### src/rtl/serial_add_sub_if.sv
// rtl/serial_add_sub_if.sv - request/result bundle for the bit-serial adder/subtractor
interface serial_add_sub_if #(
    parameter int WIDTH = 8
);
    logic             start;
    logic             sub;
    logic [WIDTH-1:0] a;
    logic [WIDTH-1:0] b;
    logic             busy;
    logic             done;
    logic [WIDTH-1:0] sum;
    logic             cout;
    logic             overflow;

    modport master (
        output start, sub, a, b,
        input  busy, done, sum, cout, overflow
    );

    modport slave (
        input  start, sub, a, b,
        output busy, done, sum, cout, overflow
    );
endinterface

### src/rtl/serial_add_sub.sv
// rtl/serial_add_sub.sv - bit-serial adder/subtractor, one bit per clock; optional SERIAL_ADD_SUB_OVERFLOW_EN
module serial_add_sub #(
    parameter int WIDTH = 8,
    parameter int CNT_W = $clog2(WIDTH) + 1
) (
    input  logic          clk,
    input  logic          rst_n,
    serial_add_sub_if.slave bus
);
    typedef enum logic [1:0] {
        IDLE = 2'd0,
        RUN  = 2'd1,
        DONE = 2'd2
    } state_t;

    state_t           state;
    state_t           state_nxt;
    logic [WIDTH-1:0] op_a;
    logic [WIDTH-1:0] op_b;
    logic [WIDTH-1:0] sum_r;
    logic [CNT_W-1:0] cnt;
    logic             carry;
    logic             cout_r;
    logic             accept;
    logic             last_bit;
    logic             bit_s;
    logic             bit_c;

    assign accept   = bus.start && ((state == IDLE) || (state == DONE));
    assign last_bit = (cnt == CNT_W'(WIDTH - 1));
    assign bit_s    = op_a[0] ^ op_b[0] ^ carry;
    assign bit_c    = (op_a[0] & op_b[0]) | (op_a[0] & carry) | (op_b[0] & carry);

    always_ff @(posedge clk or negedge rst_n) begin
        if (!rst_n) begin
            state <= IDLE;
        end else begin
            state <= state_nxt;
        end
    end

    always_comb begin
        state_nxt = state;
        case (state)
            IDLE:    if (bus.start) state_nxt = RUN;
            RUN:     if (last_bit)  state_nxt = DONE;
            DONE:    state_nxt = bus.start ? RUN : IDLE;
            default: state_nxt = IDLE;
        endcase
    end

    // Subtract is a + ~b + 1: invert B on entry and seed the carry with the mode bit.
    always_ff @(posedge clk or negedge rst_n) begin
        if (!rst_n) begin
            op_a   <= '0;
            op_b   <= '0;
            sum_r  <= '0;
            cnt    <= '0;
            carry  <= 1'b0;
            cout_r <= 1'b0;
        end else if (accept) begin
            op_a   <= bus.a;
            op_b   <= bus.b ^ {WIDTH{bus.sub}};
            carry  <= bus.sub;
            cnt    <= '0;
            sum_r  <= '0;
        end else if (state == RUN) begin
            op_a   <= op_a >> 1;
            op_b   <= op_b >> 1;
            sum_r  <= {bit_s, sum_r[WIDTH-1:1]};
            carry  <= bit_c;
            cnt    <= cnt + CNT_W'(1);
            if (last_bit) begin
                cout_r <= bit_c;
            end
        end
    end

`ifdef SERIAL_ADD_SUB_OVERFLOW_EN
    logic ovf_r;

    // On the MSB cycle the carry flop still holds the carry into the MSB.
    always_ff @(posedge clk or negedge rst_n) begin
        if (!rst_n) begin
            ovf_r <= 1'b0;
        end else if ((state == RUN) && last_bit) begin
            ovf_r <= carry ^ bit_c;
        end
    end

    assign bus.overflow = ovf_r;
`else
    assign bus.overflow = 1'b0;
`endif

    assign bus.busy = (state == RUN);
    assign bus.done = (state == DONE);
    assign bus.sum  = sum_r;
    assign bus.cout = cout_r;
endmodule

### src/flat_wrapper.sv
// flat-port wrapper written by rule: the top's interface ports become plain ports
module serial_add_sub_flat 
#(
    parameter int WIDTH = 8,
    parameter int CNT_W = $clog2(WIDTH) + 1
)
  (clk, rst_n, bus_start, bus_sub, bus_a, bus_b, bus_busy, bus_done, bus_sum, bus_cout, bus_overflow);
  serial_add_sub_if #(.WIDTH(WIDTH)) bus_i ();
  input  logic clk;
  input  logic rst_n;
  input wire logic [$bits(bus_i.start)-1:0] bus_start;
  input wire logic [$bits(bus_i.sub)-1:0] bus_sub;
  input wire logic [$bits(bus_i.a)-1:0] bus_a;
  input wire logic [$bits(bus_i.b)-1:0] bus_b;
  output wire logic [$bits(bus_i.busy)-1:0] bus_busy;
  output wire logic [$bits(bus_i.done)-1:0] bus_done;
  output wire logic [$bits(bus_i.sum)-1:0] bus_sum;
  output wire logic [$bits(bus_i.cout)-1:0] bus_cout;
  output wire logic [$bits(bus_i.overflow)-1:0] bus_overflow;
  assign bus_i.start = bus_start;
  assign bus_i.sub = bus_sub;
  assign bus_i.a = bus_a;
  assign bus_i.b = bus_b;
  assign bus_busy = bus_i.busy;
  assign bus_done = bus_i.done;
  assign bus_sum = bus_i.sum;
  assign bus_cout = bus_i.cout;
  assign bus_overflow = bus_i.overflow;
  serial_add_sub #(.WIDTH(WIDTH), .CNT_W(CNT_W)) u_core (.clk(clk), .rst_n(rst_n), .bus(bus_i));
endmodule
### config.mk
export PLATFORM = ihp-sg13g2
export DESIGN_NAME = serial_add_sub_flat
export DESIGN_NICKNAME = d
export VERILOG_FILES = /design/src/rtl/serial_add_sub_if.sv /design/src/rtl/serial_add_sub.sv /design/src/flat_wrapper.sv
export SDC_FILE = /design/constraint.sdc
export NUM_CORES = 1
export LEC_CHECK = 0
export BUFFER_PORTS_ARGS = -buffer_cell sg13g2_buf_2
export CELL_PAD_IN_SITES_DETAIL_PLACEMENT = 1
export CELL_PAD_IN_SITES_GLOBAL_PLACEMENT = 1
export CORE_AREA = 20 20 109 112
export CTS_CLUSTER_SIZE = 4
export DETAILED_ROUTE_END_ITERATION = 12
export DIE_AREA = 0 0 129 132
export PLACE_DENSITY = 0.67
export SETUP_SLACK_MARGIN = 0.5
export SKIP_CTS_REPAIR_TIMING = 1
export SLEW_MARGIN = 10
export SYNTH_ARGS = -nofsm -noshare
export SYNTH_HDL_FRONTEND = slang
export SYNTH_SLANG_ARGS = --single-unit
### constraint.sdc
create_clock -name clk -period 1.3 [get_ports clk]
set_clock_uncertainty 0.2 [all_clocks]
set_input_delay 0.065 -clock clk [delete_from_list [all_inputs] [get_ports clk]]
set_output_delay 0.065 -clock clk [all_outputs]
set_load 0.005 [all_outputs]
==> out/metrics.yaml, run 1 <==
clocking:
  cts_made_buffers: 9
  path_clk_slew_ps: 40
  clock_path_buffers: 2
  clkLatencyLatePin_ps: 220
  cts_root_buf: "buf_4"
  cts_tree: "built"
  cts-htree-levels: 3
  cts.sinks: 32
yosys:
  yosysUniqueCellTypes: 28
  syn-num-nets: 158
  ys.warnings.count: 1
  yosys.cell_count.top_type: "dfrbpq_1"
  synth_area_per_cell_um2: 21.0
  yosys-top-cells-area: "dfrbpq_1 (54%), mux2_1 (16%), o21ai_1 (5.0%)"
  synth_ff_type: "dfrbpq_1"
  ys_top_cells_by_count: "dfrbpq_1 (32), mux2_1 (25), o21ai_1 (16), xor2_1 (9)"
  synth-seq-cells: 32
  synth_top_area_cell: "dfrbpq_1"
  synth_area_mm2: 0.00290
  synth_top_cell_area_share: 0.541
  synthCells: 138
  ys_seq_area_frac: 0.541
drt:
  first_pass_iters: 4
  drt_iter0_drc: 34
  wl_per_cell_um: 25.7
  ant_nets: 0
  drt-metal2-wl_um: 3320
  dr_wl_metal4_um: 45
  vias: 1200
  wl_metal3_um: 2310
  drc: 0
  wirelength_um: 5680
  vias_per_cell: 5.43
pwr:
  internal-power_mw: 3.14
  p_leak_nw: 251
  power.share.clock: 0.135
  p_per_area_mw_per_mm2: 1060
  vdd.ir_drop.worst_v: 0.00443
  power_frac_comb: 0.352
  switching_share: 0.236
  power_frac_seq: 0.513
  switchingPower_mw: 0.968
finish:
  diodes: 0
  fillers: 502
  drive_gt1_frac: 0.294
  finalCoreUtilization: 0.500
  syn2layout_area_growth_pct: 33.2
  nNetsFinal: 236
die:
  die-area_mm2: 0.0170
  ioPinCount: 32
  die_h_um: 132
  core.rowCount: 23
  tap_cells: 0
  die_w_um: 129
  initial_utilization: 0.376
  core-area_mm2: 0.00772
sta:
  layout_min_cycle_time_ps: 1130
  fmax_ghz: 0.889
  holdWs_ps: -122
  fin_crit_sh: 0.865
  drv_fanout: 0
  drv_slew: 0
  worst_pin_slew_ps: 354
  rsz0062_at_grt: "true"
  post-route-worst-setup-slack_ps: 175
  setup_tns_ps: 0
  finalSetupViolations: 0
  timing.slew.headroom: 0.859
  hold_viol: 13
status:
  outcome: "complete, but fails checks"
  violations: "negative hold slack"
global_routing:
  grt_usage: 0.0469
  grt_overflow: 0
  antenna_found_initial: 0
  grt_pass1_wl_um: 8430
  grt_max_degree: 9
  first_global_vias: 1224
critical_path:
  worstPathRequired_ps: 1210
  cp.arrival_ps: 1030
  worstSetupEndpointType: "register"
  cp_max_fo: 5
  startpoint_type: "register"
  reg2reg_setup_slack_ps: 170
  worstSetupPathType: "register to register"
flow_run:
  cap_viol_max_count: 0
hold_path:
  hold_path_class: "primary input to register"
placement:
  dpl.hpwl_um: 4190
  place.gp.congestion: 0.492
  dp_slack_ps: 157
  numPortBuffers: 30
-- layout make-up --
cell class,count,area (µm²),area share
clock buffer,16,181,0.0470
tie,1,7.26,0.00188
inverter,9,61.7,0.0160
multi-input combinational,88,1110,0.287
sequential,32,1580,0.410
timing repair buffer,75,922,0.239
-- metal layers --
metal / vias up / share of wire / global-route usage
Metal1: 655 / - / -
Metal2: 539 / 0.58 / 0.119
Metal3: 6 / 0.41 / 0.0734
Metal5: - / 0 / 0
Metal4: 0 / 0.0079 / 0
-- state kept, by name (all words and copies together) (netlist names) --
| signal | count |
|---|---|
| u_core.op_b | 8 |
| u_core.state | 2 |
| u_core.cnt | 4 |
| u_core.bus.cout | 1 |
| u_core.bus.sum | 8 |
| u_core.carry | 1 |
| u_core.op_a | 8 |
-- worst max-delay path, cell delays in order, from the launching register on --
cell and delay (ps):
dfrbpq_2 190, nand2b_2 160, buf_8 110, buf_1 100
mux2_1 140, mux2_1 110
-- worst paths after layout --
path	start	to	cells after the start
hold reg to reg	u_core.bus.sum[0]	u_core.bus.sum[0]	2
hold / removal	bus_sub	u_core.carry	3
setup reg to reg	u_core.state[1]	u_core.op_b[2]	5
max in group asynchronous	rst_n	u_core.op_b[2]	2
setup / recovery	u_core.state[1]	u_core.op_b[2]	5
min in group asynchronous	rst_n	u_core.op_b[7]	2
-- cell usage in the layout, fill, tap and decap left out --
master / netlist / routed
xnor2_1: 2 / 2
inv_8: 1 / 1
or2_1: 1 / 1
nand2_1: 8 / 7
o21ai_1: 16 / 16
buf_2: 0 / 33
and2_1: 1 / 1
nand2_2: 1 / 2
nor3_2: 1 / 1
nand3b_1: 1 / 1
a21o_1: 1 / 1
a221oi_1: 1 / 1
dfrbpq_2: 0 / 8
buf_8: 1 / 7
xor2_1: 9 / 9
inv_1: 8 / 8
mux2_1: 25 / 25
nand2b_2: 1 / 2
or3_1: 1 / 1
buf_4: 2 / 9
nor2b_1: 2 / 2
dfrbpq_1: 32 / 24
dlygate4sd3_1: 0 / 14
buf_16: 2 / 2
nor2_1: 4 / 4
nand3_1: 7 / 7
tielo: 1 / 1
a22oi_1: 2 / 2
a21oi_1: 3 / 3
buf_1: 3 / 26
-- metrics by stage --
step           instances  cell area (µm²)  power [mW]  hold slack, ps
2_1_floorplan        138             2960        3.04           -39.4
3_3_place_gp         175             3140        3.15            35.8
3_5_place_dp         175             3140        3.20            48.3
4_1_cts              191             3320        3.77            -190
5_1_grt              221             3860        4.33            -132
6_report             221             3860        4.11            -122
-- cell families after synthesis --
| group | share of synthesized area |
|---|---|
| and+or+nand+nor | 0.0907 |
| buffers and inverters | 0.0782 |
| xor gates and xnor gates | 0.0551 |
| DFF | 0.541 |
| other | 0.00250 |
| muxes | 0.156 |
| AOI/OAI and AO/OA | 0.0763 |
-- power groups by stage --
stage	logic [mW]	clock network, mW	registers (mW)
global route	1.57	0.622	2.14
finish	1.45	0.556	2.11
global placement	1.05	0	2.09
floorplan	0.985	0	2.06
CTS	1.10	0.572	2.10
detailed placement	1.09	0	2.11
No activity file was read; power rests on OpenSTA's default activity.
==> run 2, diff against run 1 <==
REMOVE_ABC_BUFFERS = 1   (was unset)
==> out/metrics.yaml, run 2 (synthesized netlist as in run 1, its figures left out) <==
global_routing:
  grt_max_degree: 9
  grt_usage: 0.0440
  grt_overflow: 0
  grt_pass1_wl_um: 8050
  antenna_found_initial: 0
  first_global_vias: 1213
finish:
  syn2layout_area_growth_pct: 29.5
  final_common_cell: "buf_2"
  drive_gt1_frac: 0.310
  diodes: 0
  nNetsFinal: 235
  fillers: 502
  mostFrequentLayoutCells: "buf_2 (34), mux2_1 (25), dfrbpq_1 (24)"
clocking:
  cts_made_buffers: 9
  path_clk_slew_ps: 40
  clock_path_buffers: 2
  cts_tree: "built"
  cts_root_buf: "buf_4"
  cts.sinks: 32
  cts-htree-levels: 3
  clkLatencyLatePin_ps: 220
critical_path:
  cp_cell_sequence: "nand2b_2, buf_2, buf_8, mux2_1, mux2_1"
  cp_max_fo: 8
  startpoint: "u_core.state[1]"
  cpPeakStageDelay_ps: 180
  worstPathRequired_ps: 1200
  path_delay_family: "multiplexers"
  cpMostUsedCell: "mux2_1"
  cpMaxStageDelayCell: "dfrbpq_2"
  reg2reg_from: "u_core.state[1]"
  worstSetupEndpointType: "register"
  startpoint_type: "register"
  cp.arrival_ps: 1020
  worstSetupPathType: "register to register"
  crit_buf_inv: 2
status:
  outcome: "complete, but fails checks"
  violations: "negative hold slack"
sta:
  fmax_ghz: 0.898
  rsz0062_at_grt: "true"
  holdWs_ps: -120
  finalSetupViolations: 0
  layout_min_cycle_time_ps: 1110
  timing.slew.headroom: 0.878
  setup_tns_ps: 0
  hold_viol: 10
  worst_pin_slew_ps: 305
  drv_fanout: 0
  drv_slew: 0
  fin_crit_sh: 0.857
placement:
  place.gp.congestion: 0.519
  numPortBuffers: 30
  dpl.hpwl_um: 4070
drt:
  vias: 1172
  drc: 0
  wirelength_um: 5530
  drt_iter0_drc: 33
  first_pass_iters: 3
  wl_per_cell_um: 26.0
  top_layer: "Metal4"
  ant_nets: 0
  wl_metal3_um: 2550
  drt-metal2-wl_um: 2980
  dr_wl_metal4_um: 7
  vias_per_cell: 5.50
pwr:
  p_total_mw: 4.00
  p_per_area_mw_per_mm2: 1070
  vdd.ir_drop.worst_v: 0.00781
  p_leak_nw: 259
hold_path:
  hold_path_class: "primary input to register"
  hp-start: "bus_sub"
die:
  die_w_um: 129
  initial_utilization: 0.376
  ioPinCount: 32
  core.rowCount: 23
  die_h_um: 132
  core-area_mm2: 0.00772
  die-area_mm2: 0.0170
  tap_cells: 0
flow_run:
  cap_viol_max_count: 0
==> run 2: cell count changes in the layout (fill, tap and decap cells not counted), sizes merged <==
cell | previous run | this run
dlygate4sd3 | 14 | 12
buf | 77 | 71
==> run 2: metrics by stage <==
step | std cells | setup WS, ps | util | hold WS [ps] | instance area [µm²]
6_report | 213 | 186 | 0.486 | -120 | 3760
5_1_grt | 213 | 147 | 0.486 | -120 | 3760
4_1_cts | 183 | 26.5 | 0.421 | -179 | 3250
3_5_place_dp | 174 | 102 | 0.404 | 47.7 | 3120
3_3_place_gp | 174 | 142 | 0.404 | 43.4 | 3120
2_1_floorplan | 130 | 34.9 | - | -39.4 | 2730
==> run 2: worst min-delay path, stage by stage <==
cell and delay (ps):
buf_2 90, nor2_1 70, a221oi_1 40
==> run 2: cell type report <==
class / instances / area, µm² / share of cell area
Clock buffer: 9 / 131 / 0.0348
Inverter: 9 / 61.7 / 0.0164
Multi-Input combinational cell: 88 / 1110 / 0.295
Sequential cell: 32 / 1580 / 0.421
Tie cell: 1 / 7.26 / 0.00193
Timing Repair Buffer: 74 / 867 / 0.231
==> run 2: report_power, final <==
part,internal [mW],switching (mW)
Combinational,0.875,0.545
Sequential,1.93,0.180
Clock,0.252,0.217
Total,3.06,0.942
==> run 2: path summary, 6_finish.rpt <==
check | endpoint | slack (ps) | depth (start not counted)
max in group asynchronous | u_core.op_a[3] | 510 | 2
hold / removal | u_core.carry | -120 | 3
min in group asynchronous | u_core.cnt[0] | 40 | 2
hold reg to reg | u_core.op_b[7] | 100 | 2
setup / recovery | u_core.op_b[6] | 190 | 5
setup reg to reg | u_core.op_b[6] | 190 | 5
==> run 2: layer usage <==
| metal | GRT usage | vias to the layer above |
|---|---|---|
| Metal5 | 0 | - |
| Metal4 | 0 | 0 |
| Metal2 | 0.107 | 523 |
| Metal3 | 0.0721 | 2 |
| Metal1 | - | 647 |
==> run 3, diff against run 2 <==
ABC_AREA = 1   (was unset)
CORE_AREA = 20 20 108 111   (was 20 20 109 112)
DIE_AREA = 0 0 128 131   (was 0 0 129 132)
PLACE_DENSITY = 0.69   (was 0.67)
clock period = 1.33 ns   (was 1.3 ns; I/O delays follow)
==> out/metrics.yaml, run 3 <==
global_routing:
  grt_pass1_wl_um: 8690
  grt_overflow: 0
  antenna_found_initial: 0
  grt_usage: 0.0470
  grt_max_degree: 9
  first_global_vias: 1354
status:
  outcome: "complete, but fails checks"
  violations: "negative hold slack"
yosys:
  synth_ff_type: "dfrbpq_1"
  yosys.cell_count.top_type: "nand2_1"
  synthCells: 175
  synth_area_mm2: 0.00281
  yosysUniqueCellTypes: 20
  ys.warnings.count: 1
  synth_area_per_cell_um2: 16.1
  synth-seq-cells: 32
  synth_top_area_cell: "dfrbpq_1"
  synth_top_cell_area_share: 0.557
  ys_seq_area_frac: 0.557
  ys_top_cells_by_count: "nand2_1 (35), dfrbpq_1 (32), o21ai_1 (23), nor2_1 (16)"
  yosys-top-cells-area: "dfrbpq_1 (56%), nand2_1 (9.0%), o21ai_1 (7.4%)"
sta:
  timing.slew.headroom: 0.893
  hold_viol: 9
  fmax_ghz: 0.924
  drv_slew: 0
  drv_fanout: 0
  post-route-worst-setup-slack_ps: 248
  holdWs_ps: -114
  fin_crit_sh: 0.814
  finalSetupViolations: 0
  layout_min_cycle_time_ps: 1080
  rsz0062_at_grt: "true"
  worst_pin_slew_ps: 268
finish:
  mostFrequentLayoutCells: "buf_2 (33), dfrbpq_1 (31), nand2_1 (24)"
  drive_gt1_frac: 0.343
  diodes: 0
  fillers: 534
  nNetsFinal: 267
  finalCoreUtilization: 0.486
  syn2layout_area_growth_pct: 31.9
  final_common_cell: "buf_2"
critical_path:
  endpoint: "u_core.bus.cout"
  startpoint_type: "register"
  cp.arrival_ps: 980
  worstSetupEndpointType: "register"
  reg2reg_from: "u_core.state[1]"
  cp_max_fo: 8
  startpoint: "u_core.state[1]"
  worstSetupPathType: "register to register"
  reg2reg_setup_slack_ps: 250
  worstPathRequired_ps: 1230
  reg2reg_to: "u_core.bus.cout"
  reg2reg_depth: 9
pwr:
  switching_share: 0.283
  p_per_area_mw_per_mm2: 1090
  switchingPower_mw: 1.14
  internal-power_mw: 2.90
  vdd.ir_drop.worst_v: 0.00859
  p_leak_nw: 246
  power_frac_comb: 0.363
  power_frac_seq: 0.523
  power.share.clock: 0.114
clocking:
  cts_made_buffers: 9
  cts-htree-levels: 3
  cts_root_buf: "buf_4"
  clock_path_buffers: 2
  path_clk_slew_ps: 40
  cts.sinks: 32
  cts_tree: "built"
  clkLatencyLatePin_ps: 220
drt:
  drc: 0
  vias: 1323
  wirelength_um: 5900
  vias_per_cell: 5.40
  drt_iter0_drc: 44
  ant_nets: 0
  wl_per_cell_um: 24.1
  first_pass_iters: 4
die:
  initial_utilization: 0.368
  die-area_mm2: 0.0168
  tap_cells: 0
  die_w_um: 128
  core-area_mm2: 0.00764
  core.rowCount: 23
  ioPinCount: 32
  die_h_um: 131
flow_run:
  cap_viol_max_count: 0
placement:
  dpl.hpwl_um: 4390
  dp_slack_ps: 133
  numPortBuffers: 30
  place.gp.congestion: 0.520
hold_path:
  hold_path_class: "primary input to register"
  worstHoldPathCells: 4
## run 3: changes by cell type after synthesis, sizes merged, moves of 2 or more
cell / previous run / this run
o21ai: 16 / 23
mux2: 25 / 0
nor2b: 2 / 0
nand3: 7 / 3
inv: 9 / 18
a21oi: 3 / 15
nor2: 4 / 17
xor2: 9 / 7
nand2: 9 / 44
## run 3: cell families (layout without fill, tap and decap cells)
| kind of cell | count (synthesis) | count (layout) | synth area share |
|---|---|---|---|
| XOR/XNOR | 8 | 8 | 0.0413 |
| AO/OA/AOI/OAI | 40 | 40 | 0.130 |
| flip-flops | 32 | 32 | 0.557 |
| other | 1 | 1 | 0.00258 |
| buffers and inverters | 26 | 96 | 0.0755 |
| AND/OR/NAND/NOR | 68 | 68 | 0.193 |
## run 3: power groups by stage
stage               sequential [mW]  combinational (mW)  clock [mW]
floorplan                      2.08               0.645           0
global placement               2.10                1.01           0
detailed placement             2.11                1.06           0
CTS                            2.10                1.06       0.479
global route                   2.15                1.62       0.516
finish                         2.12                1.47       0.462
## run 3: layout make-up
type                       instances  area [µm²]  area share
clock buffer                       9         131      0.0352
multi-input combinational        116        1100       0.296
tie                                1        7.26     0.00196
sequential                        32        1570       0.423
inverter                          18         120      0.0323
timing repair buffer              69         784       0.211
## run 3: how the worst min path moves through the flow
stage / startpoint / endpoint / slack (ps)
2_1_floorplan: rst_n / u_core.bus.cout / -40
4_1_cts: bus_a[7] / u_core.op_a[7] / -180
5_1_grt: bus_b[6] / u_core.op_b[6] / -110
3_5_place_dp: bus_a[7] / u_core.op_a[7] / 60
6_report: bus_b[6] / u_core.op_b[6] / -110
3_3_place_gp: bus_a[7] / u_core.op_a[7] / 40
## run 3: metrics by stage
step	cells	power [mW]	setup TNS [ps]	hold WS, ps	area (µm²)
floorplan	167	2.72	-3630	-36.5	2710
global placement	214	3.11	0	42.4	3110
detailed placement	214	3.17	0	56.9	3110
CTS	223	3.64	0	-175	3240
global route	245	4.29	0	-114	3710
finish	245	4.04	0	-114	3710
## run 3: metal layers
| layer | up-vias | track usage | wire, µm |
|---|---|---|---|
| Metal1 | 718 | - | - |
| Metal4 | 0 | 0.00246 | 47 |
| Metal3 | 6 | 0.0754 | 2570 |
| Metal5 | - | 0 | 0 |
| Metal2 | 599 | 0.114 | 3280 |
## run 3: worst max-delay path, stage by stage (launching register included)
cell	delay (ps)
dfrbpq_1	180
inv_2	40
nand2_2	100
inv_8	50
buf_1	90
buf_8	90
nand2_2	80
inv_2	50
nand2b_1	60
nand2_1	40
